File: src/rtl/RAM_shared_pkg.sv
// rtl/RAM_shared_pkg.sv - shared RAM/SPI widths and SPI slave state encoding
//
// Purpose: the constants and state type that the SPI slave and the RAM
// both import. Keeping them here lets the two ends agree on frame and
// address widths.
//   ADDR_SIZE : RAM address/data width; an SPI frame is ADDR_SIZE+2 bits
//   MEM_DEPTH : number of RAM words
//   state_e   : SPI slave FSM states
package RAM_shared_pkg;

  localparam int ADDR_SIZE = 8;
  localparam int MEM_DEPTH = 256;

  typedef enum logic [2:0] {
    IDLE      = 3'd0,
    CHK_CMD   = 3'd1,
    WRITE     = 3'd2,
    READ_ADD  = 3'd3,
    READ_DATA = 3'd4
  } state_e;

endpackage

File: src/rtl/spi_slave_fsm.sv
// rtl/spi_slave_fsm.sv - SPI slave frame decoder feeding a single-port RAM
//
// Purpose: the block receives ADDR_SIZE+2-bit frames on MOSI while SS_n is
// low and hands each complete frame to the RAM. A selector bit ahead of the
// frame picks the write path or the read path. The read path alternates
// between a read-address frame and a read-data frame. After a read-data
// frame the block returns the RAM word on MISO.
// Ports:
//   clk       - system clock, all logic on rising edge
//   rst_n     - asynchronous active-low reset
//   SS_n      - slave select, active-low, frames a transaction
//   MOSI      - serial data in, MSB first
//   MISO      - serial read data out, MSB first, 0 when idle
//   rx_data   - assembled frame, top two bits are the RAM command
//   rx_valid  - one-cycle strobe marking rx_data complete
//   tx_data   - read data returned by the RAM
//   tx_valid  - tx_data valid (only honoured while awaiting read data)
module spi_slave_fsm #(
  parameter int ADDR_SIZE = RAM_shared_pkg::ADDR_SIZE
) (
  input  logic                 clk,
  input  logic                 rst_n,
  input  logic                 SS_n,
  input  logic                 MOSI,
  output logic                 MISO,
  output logic [ADDR_SIZE+1:0] rx_data,
  output logic                 rx_valid,
  input  logic [ADDR_SIZE-1:0] tx_data,
  input  logic                 tx_valid
);

  import RAM_shared_pkg::*;

  localparam int FRAME_W  = ADDR_SIZE + 2;
  localparam int CNT_W    = $clog2(FRAME_W + 1);
  localparam int TX_CNT_W = $clog2(ADDR_SIZE + 1);

  state_e                 r_state;
  state_e                 w_state_next;

  logic [CNT_W-1:0]       r_bit_cnt;
  logic [FRAME_W-1:0]     r_shift;
  logic                   r_frame_done;   // rx_valid already issued this frame
  logic [ADDR_SIZE+1:0]   r_rx_data;
  logic                   r_rx_valid;
  logic                   r_rd_addr_flag; // next read frame carries data, not address
  logic [ADDR_SIZE-1:0]   r_tx_sr;
  logic [TX_CNT_W-1:0]    r_tx_cnt;       // MISO bits still to follow the current one
  logic                   r_tx_busy;
  logic                   r_tx_done;      // read word already returned this frame
  logic                   r_miso;

  always_ff @(posedge clk or negedge rst_n) begin
    if (!rst_n) begin
      r_state <= IDLE;
    end else begin
      r_state <= w_state_next;
    end
  end

  // Deselect wins from every state. Once in a data state the FSM stays
  // there until deselect; frame completion is tracked in the datapath.
  always_comb begin
    w_state_next = r_state;
    if (SS_n) begin
      w_state_next = IDLE;
    end else begin
      case (r_state)
        IDLE:    w_state_next = CHK_CMD;
        CHK_CMD: begin
          if (!MOSI) begin
            w_state_next = WRITE;
          end else if (r_rd_addr_flag) begin
            w_state_next = READ_DATA;
          end else begin
            w_state_next = READ_ADD;
          end
        end
        default: w_state_next = r_state;
      endcase
    end
  end

  always_ff @(posedge clk or negedge rst_n) begin
    if (!rst_n) begin
      r_bit_cnt      <= '0;
      r_shift        <= '0;
      r_frame_done   <= 1'b0;
      r_rx_data      <= '0;
      r_rx_valid     <= 1'b0;
      r_rd_addr_flag <= 1'b0;
      r_tx_sr        <= '0;
      r_tx_cnt       <= '0;
      r_tx_busy      <= 1'b0;
      r_tx_done      <= 1'b0;
      r_miso         <= 1'b0;
    end else begin
      r_rx_valid <= 1'b0;
      if (SS_n) begin
        // Abort or end of transaction: drop partial progress. rx_data and
        // rd_addr_flag survive so an aborted read-data frame can be retried.
        r_bit_cnt    <= '0;
        r_shift      <= '0;
        r_frame_done <= 1'b0;
        r_tx_sr      <= '0;
        r_tx_cnt     <= '0;
        r_tx_busy    <= 1'b0;
        r_tx_done    <= 1'b0;
        r_miso       <= 1'b0;
      end else begin
        case (r_state)
          WRITE, READ_ADD, READ_DATA: begin
            if (r_bit_cnt != CNT_W'(FRAME_W)) begin
              r_shift   <= {r_shift[FRAME_W-2:0], MOSI};
              r_bit_cnt <= r_bit_cnt + 1'b1;
            end else if (!r_frame_done) begin
              r_rx_data    <= r_shift;
              r_rx_valid   <= 1'b1;
              r_frame_done <= 1'b1;
              if (r_state == READ_ADD) begin
                r_rd_addr_flag <= 1'b1;
              end
            end else if (r_state == READ_DATA) begin
              if (r_tx_busy) begin
                if (r_tx_cnt != '0) begin
                  r_miso   <= r_tx_sr[ADDR_SIZE-1];
                  r_tx_sr  <= {r_tx_sr[ADDR_SIZE-2:0], 1'b0};
                  r_tx_cnt <= r_tx_cnt - 1'b1;
                end else begin
                  r_miso         <= 1'b0;
                  r_tx_busy      <= 1'b0;
                  r_tx_done      <= 1'b1;
                  r_rd_addr_flag <= 1'b0;
                end
              end else if (!r_tx_done && tx_valid) begin
                // The MSB goes straight to MISO; the rest queue in r_tx_sr.
                r_miso    <= tx_data[ADDR_SIZE-1];
                r_tx_sr   <= {tx_data[ADDR_SIZE-2:0], 1'b0};
                r_tx_cnt  <= TX_CNT_W'(ADDR_SIZE - 1);
                r_tx_busy <= 1'b1;
              end
            end
          end
          default: begin
          end
        endcase
      end
    end
  end

  assign MISO     = r_miso;
  assign rx_data  = r_rx_data;
  assign rx_valid = r_rx_valid;

endmodule
File: config.mk
export PLATFORM = ihp-sg13g2
export DESIGN_NAME = spi_slave_fsm
export DESIGN_NICKNAME = d
export VERILOG_FILES = /design/src/rtl/RAM_shared_pkg.sv /design/src/rtl/spi_slave_fsm.sv
export SDC_FILE = /design/constraint.sdc
export NUM_CORES = 1
export LEC_CHECK = 0
export BUFFER_PORTS_ARGS = -buffer_cell sg13g2_buf_2
export CAP_MARGIN = 20
export CORE_UTILIZATION = 55
export DETAILED_ROUTE_END_ITERATION = 6
export PLACE_DENSITY_LB_ADDON = 0.08
export REMOVE_ABC_BUFFERS = 1
export SETUP_SLACK_MARGIN = 0.05
export SLEW_MARGIN = 30
export SYNTH_ARGS = -nofsm -noshare
export SYNTH_HDL_FRONTEND = slang
export SYNTH_SLANG_ARGS = --single-unit
File: constraint.sdc
create_clock -name clk -period 3.2 [get_ports clk]
set_input_delay 0.96 -clock clk [delete_from_list [all_inputs] [get_ports clk]]
set_output_delay 0.96 -clock clk [all_outputs]
set_load 0.01 [all_outputs]
==> flow_metrics.py, run 1 <==
metrics = {
    "critical_path": {
        "crit_chain": "buf_2, nor4_2, buf_1, mux2_1",
        "cp.arrival_ps": 1790,
        "criticalPathCategory": "in -> reg",
        "crit_fanout": 7,
        "cp_slowest_cell": "nor4_2",
        "cp_data_required_time_ps": 3310,
        "startpoint_type": "primary input",
        "max_stage_delay_ps": 290,
        "worstSetupEndpointType": "flop",
    },
    "timing": {
        "finClkSkew_ps": 4.69,
        "fin_crit_sh": 0.524,
        "setup_viol": 0,
        "worstMarginPinSlew_ps": 351,
        "hold_slack_ps": 309,
        "hold_viol": 0,
        "rsz0062_at_grt": "false",
        "drv_slew": 0,
        "fanout_violations": 0,
        "period_minus_slack_ps": 1680,
        "relSlewSlack": 0.860,
        "setup_tns_ps": 0,
        "fmax_mhz": 596,
    },
    "routing": {
        "drt_iter0_markers": 124,
        "drtAntennaViolNets": 0,
        "drt_pre_antenna_iters": 4,
        "post_drt_wl_per_cell_microns": 22.6,
        "dr_total_vias": 1822,
        "vias_per_cell": 6.24,
        "routed_wl_mm": 6.59,
        "drc": 0,
    },
    "cts": {
        "cts_num_sinks": 44,
        "h-tree-depth": 3,
        "cts_buffer_depth": 2,
        "cts_root_buf": "buf_4",
        "cts_buffers": 9,
        "tritoncts": "built",
        "cts.hold.buffers_added": 0,
        "cts.clk_slew.worst_paths_ps": 50,
        "post_cts_resized": 0,
        "clock_latency_ps": 230,
        "postCtsSetupRepairBufs": 0,
    },
    "global_route": {
        "antenna_found_initial": 0,
        "grt_pass1_vias": 1876,
        "grt_start_max_net_pins": 9,
        "grt_remaining_overflow": 0,
        "grtUsageTotal": 0.0659,
        "grt_pass1_wl_mm": 10.7,
    },
    "die": {
        "nWellTaps": 0,
        "start_util": 0.577,
        "rows": 22,
        "die_w_microns": 122,
        "die_h_microns": 122,
        "core_area_sq_um": 7150,
        "die_area_sq_um": 14800,
        "io_pins": 25,
    },
    "outcome": {
        "outcome": "complete, no violations",
    },
    "synth": {
        "netlist_instances": 246,
        "yosysUniqueCellTypes": 27,
        "yosysWarnings": 1,
        "synth_top_area_frac": 0.522,
        "ys_seq_elements": 44,
        "synth_largest_area_cell": "dfrbpq_1",
        "netlist_area_sq_um": 4130,
        "synth_area_leaders": "dfrbpq_1, o21ai_1, nand4_1",
        "avgSynthCellArea_sq_um": 16.8,
        "ys_seq_area_frac": 0.522,
    },
    "power_and_ir_drop": {
        "comb_power_share": 0.055,
        "switchingPower_uw": 160,
        "power_density_nw_per_um2": 231,
        "p_int_uw": 882,
        "ir_drop_mv": 1.64,
        "p_clk_frac": 0.214,
        "p_leak_nw": 185,
        "swShare": 0.153,
        "p_seq_frac": 0.730,
    },
    "worst_hold_path": {
        "min_path_type": "reg -> reg",
    },
    "final_layout": {
        "syn2layout_area_growth_pct": 9.50,
        "nets": 303,
        "finalNonFillerCells": 292,
        "stdcell_area_sq_um": 4520,
        "drive_above_1_share": 0.134,
        "diodes": 0,
        "final_core_util": 0.632,
    },
    "placed_design": {
        "port_buffers": 24,
        "dp_hpwl_mm": 5.02,
        "dpl.cell_count": 279,
        "place_congestion": 0.482,
        "place_area_sq_um": 4370,
    },
    "flow_run": {
        "cap_violations": 0,
    },
}
## cell usage after synthesis
cell and count:
dfrbpq_1 44, nand2b_1 12, mux2_1 12, nor4_1 2, nand3b_1 1, or3_1 2, buf_8 1, and3_1 1
buf_4 3, nand3_1 11, nand4_1 21, a21o_1 2, and2_1 3, or2_1 4, nor3_1 5, nor2b_1 11
a22oi_1 1, nand2b_2 3, buf_2 3, inv_1 19, buf_1 9, nor2_1 10, nand2_1 16, o21ai_1 30
nor4_2 3, or4_1 2, a21oi_1 15
## path summary, 6_finish.rpt
path / from / endpoint / slack [ps] / cells after the start
setup / recovery: SS_n / rx_data[5] / 1520 / 4
hold / removal: MISO / MISO / 310 / 2
setup reg to reg: r_state[0] / rx_data[5] / 1770 / 5
hold reg to reg: MISO / MISO / 310 / 2
max in group asynchronous: rst_n / r_shift[7] / 1550 / 4
min in group asynchronous: rst_n / r_shift[3] / 940 / 1
## worst max-delay path, delay by kind of cell
kind	cells	cell delay, ps
mux	1	210
buf+inv	2	340
simple gates	1	290
## layout by cell type, fill, tap and decap left out, types with 3 or more instances in the layout
| cell type | count |
|---|---|
| nor2_1 | 10 |
| nand4_1 | 21 |
| nand2b_1 | 12 |
| mux2_1 | 12 |
| a21oi_1 | 15 |
| buf_2 | 24 |
| o21ai_1 | 30 |
| inv_1 | 23 |
| buf_1 | 25 |
| or2_1 | 4 |
| nor4_2 | 3 |
| nor2b_1 | 11 |
| nor3_1 | 5 |
| nand2_1 | 16 |
| nand2b_2 | 3 |
| and2_1 | 3 |
| nand3_1 | 11 |
| buf_4 | 9 |
| dfrbpq_1 | 44 |
## metal layers
metal | share of wire | wire, microns | global-route usage | up-vias
Metal2 | 0.52 | 3420 | 0.160 | 816
Metal1 | - | - | - | 982
Metal3 | 0.46 | 3000 | 0.109 | 24
Metal5 | 0 | 0 | 0 | -
Metal4 | 0.026 | 172 | 0 | 0
## power groups by stage
stage                     Combinational [mW]  Sequential, mW  Clock (mW)
after floorplan                       0.0295           0.769           0
after global placement                0.0571           0.770           0
after detailed placement              0.0572           0.770           0
after CTS                             0.0574           0.761       0.230
after global routing                  0.0637           0.761       0.253
final                                 0.0575           0.761       0.223
## state kept, by name, indices dropped and copies added (netlist names)
| signal | count |
|---|---|
| r_tx_cnt | 4 |
| r_shift | 10 |
| r_tx_busy | 1 |
| r_tx_done | 1 |
| r_rd_addr_flag | 1 |
| r_tx_sr | 7 |
| r_bit_cnt | 4 |
| r_frame_done | 1 |
| rx_valid | 1 |
| r_state | 3 |
| MISO | 1 |
| rx_data | 10 |
## cells by family (layout without fill, tap and decap cells)
family | Yosys count | after routing | share of synthesized area
buf+inv | 35 | 81 | 0.0638
compound gates | 48 | 48 | 0.108
simple gates | 107 | 107 | 0.253
mux | 12 | 12 | 0.0528
flops | 44 | 44 | 0.522
## area by class of cell
type                            count  area [sq um]
Clock inverter                      4          21.8
Multi-Input combinational cell    167          1710
Timing Repair Buffer               49           399
Fill cell                         357          2630
Sequential cell                    44          2160
Clock buffer                        9           131
Inverter                           19           103
## metrics by stage
| stage | worst slack, ps | total power, mW |
|---|---|---|
| after floorplan | 1460 | 0.798 |
| after global placement | 1290 | 0.827 |
| after detailed placement | 1270 | 0.828 |
| after CTS | 1520 | 1.05 |
| after global routing | 1460 | 1.08 |
| final | 1520 | 1.04 |
No activity file was read; power rests on OpenSTA's default activity.
==> inputs of run 2 (changes only) <==
==> constraint.sdc (replaced) <==
create_clock -name clk -period 1.58 [get_ports clk]
set_input_delay 0.474 -clock clk [delete_from_list [all_inputs] [get_ports clk]]
set_output_delay 0.474 -clock clk [all_outputs]
set_load 0.01 [all_outputs]
==> run 2 against run 1 <==
Sequential share of layout area shrank 0.32 points. Clock-buffer cell count unchanged. Largest cell class unchanged. Register-to-register slack lost 1500 ps. Clock power grew 110%. Critical endpoint unchanged.
==> flow_metrics.py, run 2 (synthesized netlist as in run 1, its figures left out) <==
metrics = {
    "global_route": {
        "grt_pass1_wl_mm": 11.2,
        "grtUsageTotal": 0.0673,
        "grt_start_max_net_pins": 9,
        "grt_remaining_overflow": 0,
        "antenna_found_initial": 0,
        "grt_pass1_vias": 1922,
    },
    "timing": {
        "setup_tns_ps": 0,
        "finClkSkew_ps": 4.98,
        "fanout_violations": 0,
        "worstMarginPinSlew_ps": 347,
        "period_minus_slack_ps": 1320,
        "fin_crit_sh": 0.836,
        "drv_slew": 0,
        "setup_viol": 0,
        "hold_slack_ps": 306,
        "fmax_mhz": 757,
        "rsz0062_at_grt": "false",
        "relSlewSlack": 0.862,
        "hold_viol": 0,
    },
    "routing": {
        "dr_total_vias": 1835,
        "post_drt_wl_per_cell_microns": 22.7,
        "vias_per_cell": 6.24,
        "drt_iter0_markers": 55,
        "dr_wl_metal3_mm": 3.12,
        "drtAntennaViolNets": 0,
        "drc": 0,
        "wl_metal4_microns": 106,
        "wl_metal2_mm": 3.45,
        "drt_pre_antenna_iters": 5,
        "routed_wl_mm": 6.68,
    },
    "cts": {
        "cts_buffers": 9,
        "tritoncts": "built",
        "cts_num_sinks": 44,
        "cts.clk_slew.worst_paths_ps": 50,
        "cts_buffer_depth": 2,
        "cts_root_buf": "buf_4",
        "cts.hold.buffers_added": 0,
        "clock_latency_ps": 220,
        "post_cts_resized": 0,
        "postCtsSetupRepairBufs": 0,
        "h-tree-depth": 3,
    },
    "flow_run": {
        "cap_violations": 0,
    },
    "die": {
        "start_util": 0.577,
        "die_area_sq_um": 14800,
        "core_area_sq_um": 7150,
        "nWellTaps": 0,
        "io_pins": 25,
        "die_h_microns": 122,
        "rows": 22,
        "die_w_microns": 122,
    },
    "outcome": {
        "outcome": "complete, no violations",
    },
    "critical_path": {
        "criticalPathCategory": "reg -> reg",
        "crit_buf_inv": 1,
        "crit_chain": "nand2b_1, mux2_1, nor4_2, buf_1, mux2_1",
        "critPathTopFamily": "multiplexers",
        "cp_data_required_time_ps": 1690,
        "worstSetupEndpointType": "flop",
        "startpoint_type": "flop",
        "path_common_cell": "mux2_1",
        "cp_slowest_cell": "buf_1",
        "cp.arrival_ps": 1430,
        "crit_fanout": 8,
        "max_stage_delay_ps": 250,
    },
    "placed_design": {
        "place_congestion": 0.471,
        "dp_hpwl_mm": 4.86,
        "port_buffers": 24,
        "dpl.cell_count": 281,
    },
    "final_layout": {
        "nets": 305,
        "seqCellArea_sq_um": 2160,
        "diodes": 0,
        "final_common_cell": "dfrbpq_1",
        "drive_above_1_share": 0.136,
        "layout_common_cells": "dfrbpq_1, o21ai_1, buf_1",
        "finalNonFillerCells": 294,
        "syn2layout_area_growth_pct": 10.2,
        "fillers": 374,
        "multi_input_area_sq_um": 1710,
        "final_core_util": 0.637,
    },
    "power_and_ir_drop": {
        "total_power_mw": 2.12,
        "ir_drop_mv": 5.12,
        "power_density_nw_per_um2": 467,
        "p_leak_nw": 181,
    },
    "worst_hold_path": {
        "min_path_type": "reg -> reg",
    },
}
run 2: cell count changes in the layout (fill, tap and decap cells not counted), sizes merged:
cell / change
buf: +2
run 2: final timing paths:
| kind | start | end | slack (ps) | depth (start not counted) |
|---|---|---|---|---|
| max reg2reg | r_state[0] | rx_data[5] | 260 | 5 |
| min reg2reg | r_shift[9] | r_shift[9] | 310 | 2 |
| min in group asynchronous | rst_n | rx_data[3] | 450 | 1 |
| max in group asynchronous | rst_n | r_tx_sr[5] | 750 | 3 |
| max | r_state[0] | rx_data[5] | 260 | 5 |
| min | r_shift[9] | r_shift[9] | 310 | 2 |
run 2: routing by layer:
| metal | up-vias | track usage | part of all wire |
|---|---|---|---|
| Metal5 | - | 0 | 0 |
| Metal4 | 0 | 0 | 0.016 |
| Metal3 | 32 | 0.115 | 0.47 |
| Metal2 | 818 | 0.159 | 0.52 |
| Metal1 | 985 | - | - |
run 2: report_power, final:
| part | switching (mW) | internal [mW] |
|---|---|---|
| Clock | 0.246 | 0.217 |
| Combinational | 0.0746 | 0.0469 |
| Sequential | 0.0149 | 1.53 |
| Total | 0.336 | 1.79 |
run 2: worst register-to-register path: cells and delay by family (launching register included):
family | cells | stage delay (ps)
and+or+nand+nor | 2 | 290
DFF | 1 | 240
muxes | 2 | 430
buffers and inverters | 1 | 250
run 2: area by class of cell:
class | instances | area share
clock buffers | 9 | 0.0287
multi-input cells | 167 | 0.375
repair buffers | 51 | 0.0945
inverters | 19 | 0.0227
flip-flops and latches | 44 | 0.474
clock inverters | 4 | 0.00479
run 2: through the flow:
stage / area, sq um / setup WS (ps)
2_1_floorplan: 3970 / 277
3_3_place_gp: 4400 / 260
3_5_place_dp: 4400 / 218
4_1_cts: 4550 / 258
5_1_grt: 4550 / 154
6_report: 4550 / 259
==> inputs of run 3 (changes only) <==
--- a/config.mk
+++ b/config.mk
@@ -7,7 +7,7 @@
 export LEC_CHECK = 0
 export BUFFER_PORTS_ARGS = -buffer_cell sg13g2_buf_2
 export CAP_MARGIN = 20
-export CORE_UTILIZATION = 55
+export CORE_UTILIZATION = 52
 export DETAILED_ROUTE_END_ITERATION = 6
 export PLACE_DENSITY_LB_ADDON = 0.08
 export REMOVE_ABC_BUFFERS = 1
==> constraint.sdc (replaced) <==
create_clock -name clk -period 1.2 [get_ports clk]
set_input_delay 0.36 -clock clk [delete_from_list [all_inputs] [get_ports clk]]
set_output_delay 0.36 -clock clk [all_outputs]
set_load 0.01 [all_outputs]
==> run 3 against run 2 <==
Sequential power grew 32%. Die area grew 4.1%. Final cell count grew 4.8%. Routed wire length grew 0.61%. Sequential share of layout area shrank 2.0 points. Power grew 32%. Worst setup slack lost 120 ps. Critical endpoint is now rx_data[2].
==> flow_metrics.py, run 3 (synthesized netlist as in run 1, its figures left out) <==
metrics = {
    "placed_design": {
        "dp_hpwl_mm": 5.15,
        "place_area_sq_um": 4550,
        "dpl.cell_count": 290,
        "place_congestion": 0.470,
        "port_buffers": 24,
    },
    "die": {
        "die_h_microns": 124,
        "io_pins": 25,
        "die_w_microns": 124,
        "core_area_sq_um": 7720,
        "die_area_sq_um": 15400,
        "rows": 23,
        "start_util": 0.534,
        "nWellTaps": 0,
    },
    "global_route": {
        "grt_pass1_wl_mm": 11.3,
        "grt_remaining_overflow": 0,
        "grt_pass1_vias": 1932,
        "grtUsageTotal": 0.0631,
        "antenna_found_initial": 0,
        "grt_start_max_net_pins": 9,
    },
    "critical_path": {
        "cp_data_required_time_ps": 1300,
        "startpoint_type": "flop",
        "rr_startpoint": "r_bit_cnt[2]",
        "reg2reg_setup_slack_ps": 140,
        "worstSetupEndpointType": "flop",
        "startpoint": "r_bit_cnt[2]",
        "max_stage_delay_ps": 200,
        "cp.arrival_ps": 1160,
        "cp_slowest_cell": "dfrbpq_2",
        "crit_chain": "nand2b_2, or2_1, nor4_2, buf_1, mux2_1",
        "crit_fanout": 4,
        "criticalPathCategory": "reg -> reg",
    },
    "power_and_ir_drop": {
        "power_density_nw_per_um2": 591,
        "ir_drop_mv": 6.56,
        "p_leak_nw": 209,
    },
    "cts": {
        "cts_root_buf": "buf_4",
        "cts.clk_slew.worst_paths_ps": 50,
        "cts_buffers": 9,
        "tritoncts": "built",
        "cts_buffer_depth": 2,
        "cts_num_sinks": 44,
        "cts.hold.buffers_added": 0,
        "clock_latency_ps": 220,
        "h-tree-depth": 3,
    },
    "final_layout": {
        "final_common_cell": "dfrbpq_1",
        "diodes": 0,
        "nets": 319,
        "stdcell_area_sq_um": 4760,
        "syn2layout_area_growth_pct": 15.4,
        "drive_above_1_share": 0.198,
        "final_core_util": 0.617,
        "layout_common_cells": "dfrbpq_1, buf_2, o21ai_1",
        "finalNonFillerCells": 308,
    },
    "timing": {
        "fanout_violations": 0,
        "fin_crit_sh": 0.883,
        "finClkSkew_ps": 3.70,
        "fmax_mhz": 944,
        "worstMarginPinSlew_ps": 202,
        "hold_slack_ps": 305,
        "setup_viol": 0,
        "period_minus_slack_ps": 1060,
        "drv_slew": 0,
        "relSlewSlack": 0.920,
        "rsz0062_at_grt": "false",
        "hold_viol": 0,
    },
    "worst_hold_path": {
        "min_path_type": "reg -> reg",
        "hp-start": "MISO",
    },
    "routing": {
        "vias_per_cell": 6.12,
        "dr_total_vias": 1884,
        "drt_iter0_markers": 92,
        "routed_wl_mm": 6.72,
        "drt_pre_antenna_iters": 4,
        "drc": 0,
        "drtAntennaViolNets": 0,
        "post_drt_wl_per_cell_microns": 21.8,
    },
    "outcome": {
        "outcome": "complete, no violations",
    },
    "flow_run": {
        "cap_violations": 0,
    },
}
==> run 3: cell types whose count changed in the layout (fill, tap and decap cells not counted) <==
cell      change
buf_2        +10
buf_8         +4
dfrbpq_1      -4
dfrbpq_2      +4
buf_1         -3
buf_4         +3
==> run 3: routing by layer <==
metal   global-route usage  share of wire  vias to the layer above  routed length [microns]
Metal5                   0              0                        -                        0
Metal4                   0          0.019                        0                      129
Metal3               0.100           0.44                       35                     2930
Metal2               0.159           0.54                      829                     3660
Metal1                   -              -                     1020                        -
==> run 3: through the flow <==
stage | power [mW] | TNS, ps | worst slack, ps
after floorplan | 2.13 | -1370 | -103
after global placement | 2.23 | 0 | 72.6
after detailed placement | 2.23 | 0 | 55.5
after CTS | 2.82 | 0 | 93.3
after global routing | 2.92 | 0 | 58.3
final | 2.82 | 0 | 140
==> run 3: worst paths after layout <==
kind / end / depth (start not counted)
setup / recovery: rx_data[2] / 5
setup reg to reg: rx_data[2] / 5
max in group asynchronous: r_shift[5] / 2
hold reg to reg: MISO / 2
min in group asynchronous: r_tx_done / 1
hold / removal: MISO / 2
==> run 3: worst max-delay path: cells and delay by family (launching register included) <==
family / cells / cell delay (ps)
buffers and inverters: 1 / 150
DFF: 1 / 200
muxes: 1 / 180
and+or+nand+nor: 3 / 420
==> run 3: what timing repair did <==
action,CTS,global route
gates resized for setup,0,10
setup buffers,0,5
setup endpoints to repair,0,24
==> run 3: cell type report <==
type                       instances  area (sq um)
sequential                        44          2160
fill                             404          2960
timing repair buffer              65           637
clock buffer                       9           131
inverter                          19           103
multi-input combinational        167          1710
clock inverter                     4          21.8
==> run 3: power by group <==
| group | internal (mW) | total (mW) | switching (mW) |
|---|---|---|---|
| Sequential | 2.01 | 2.03 | 0.0188 |
| Combinational | 0.0844 | 0.189 | 0.104 |
| Clock | 0.285 | 0.596 | 0.310 |
| Total | 2.38 | 2.82 | 0.433 |
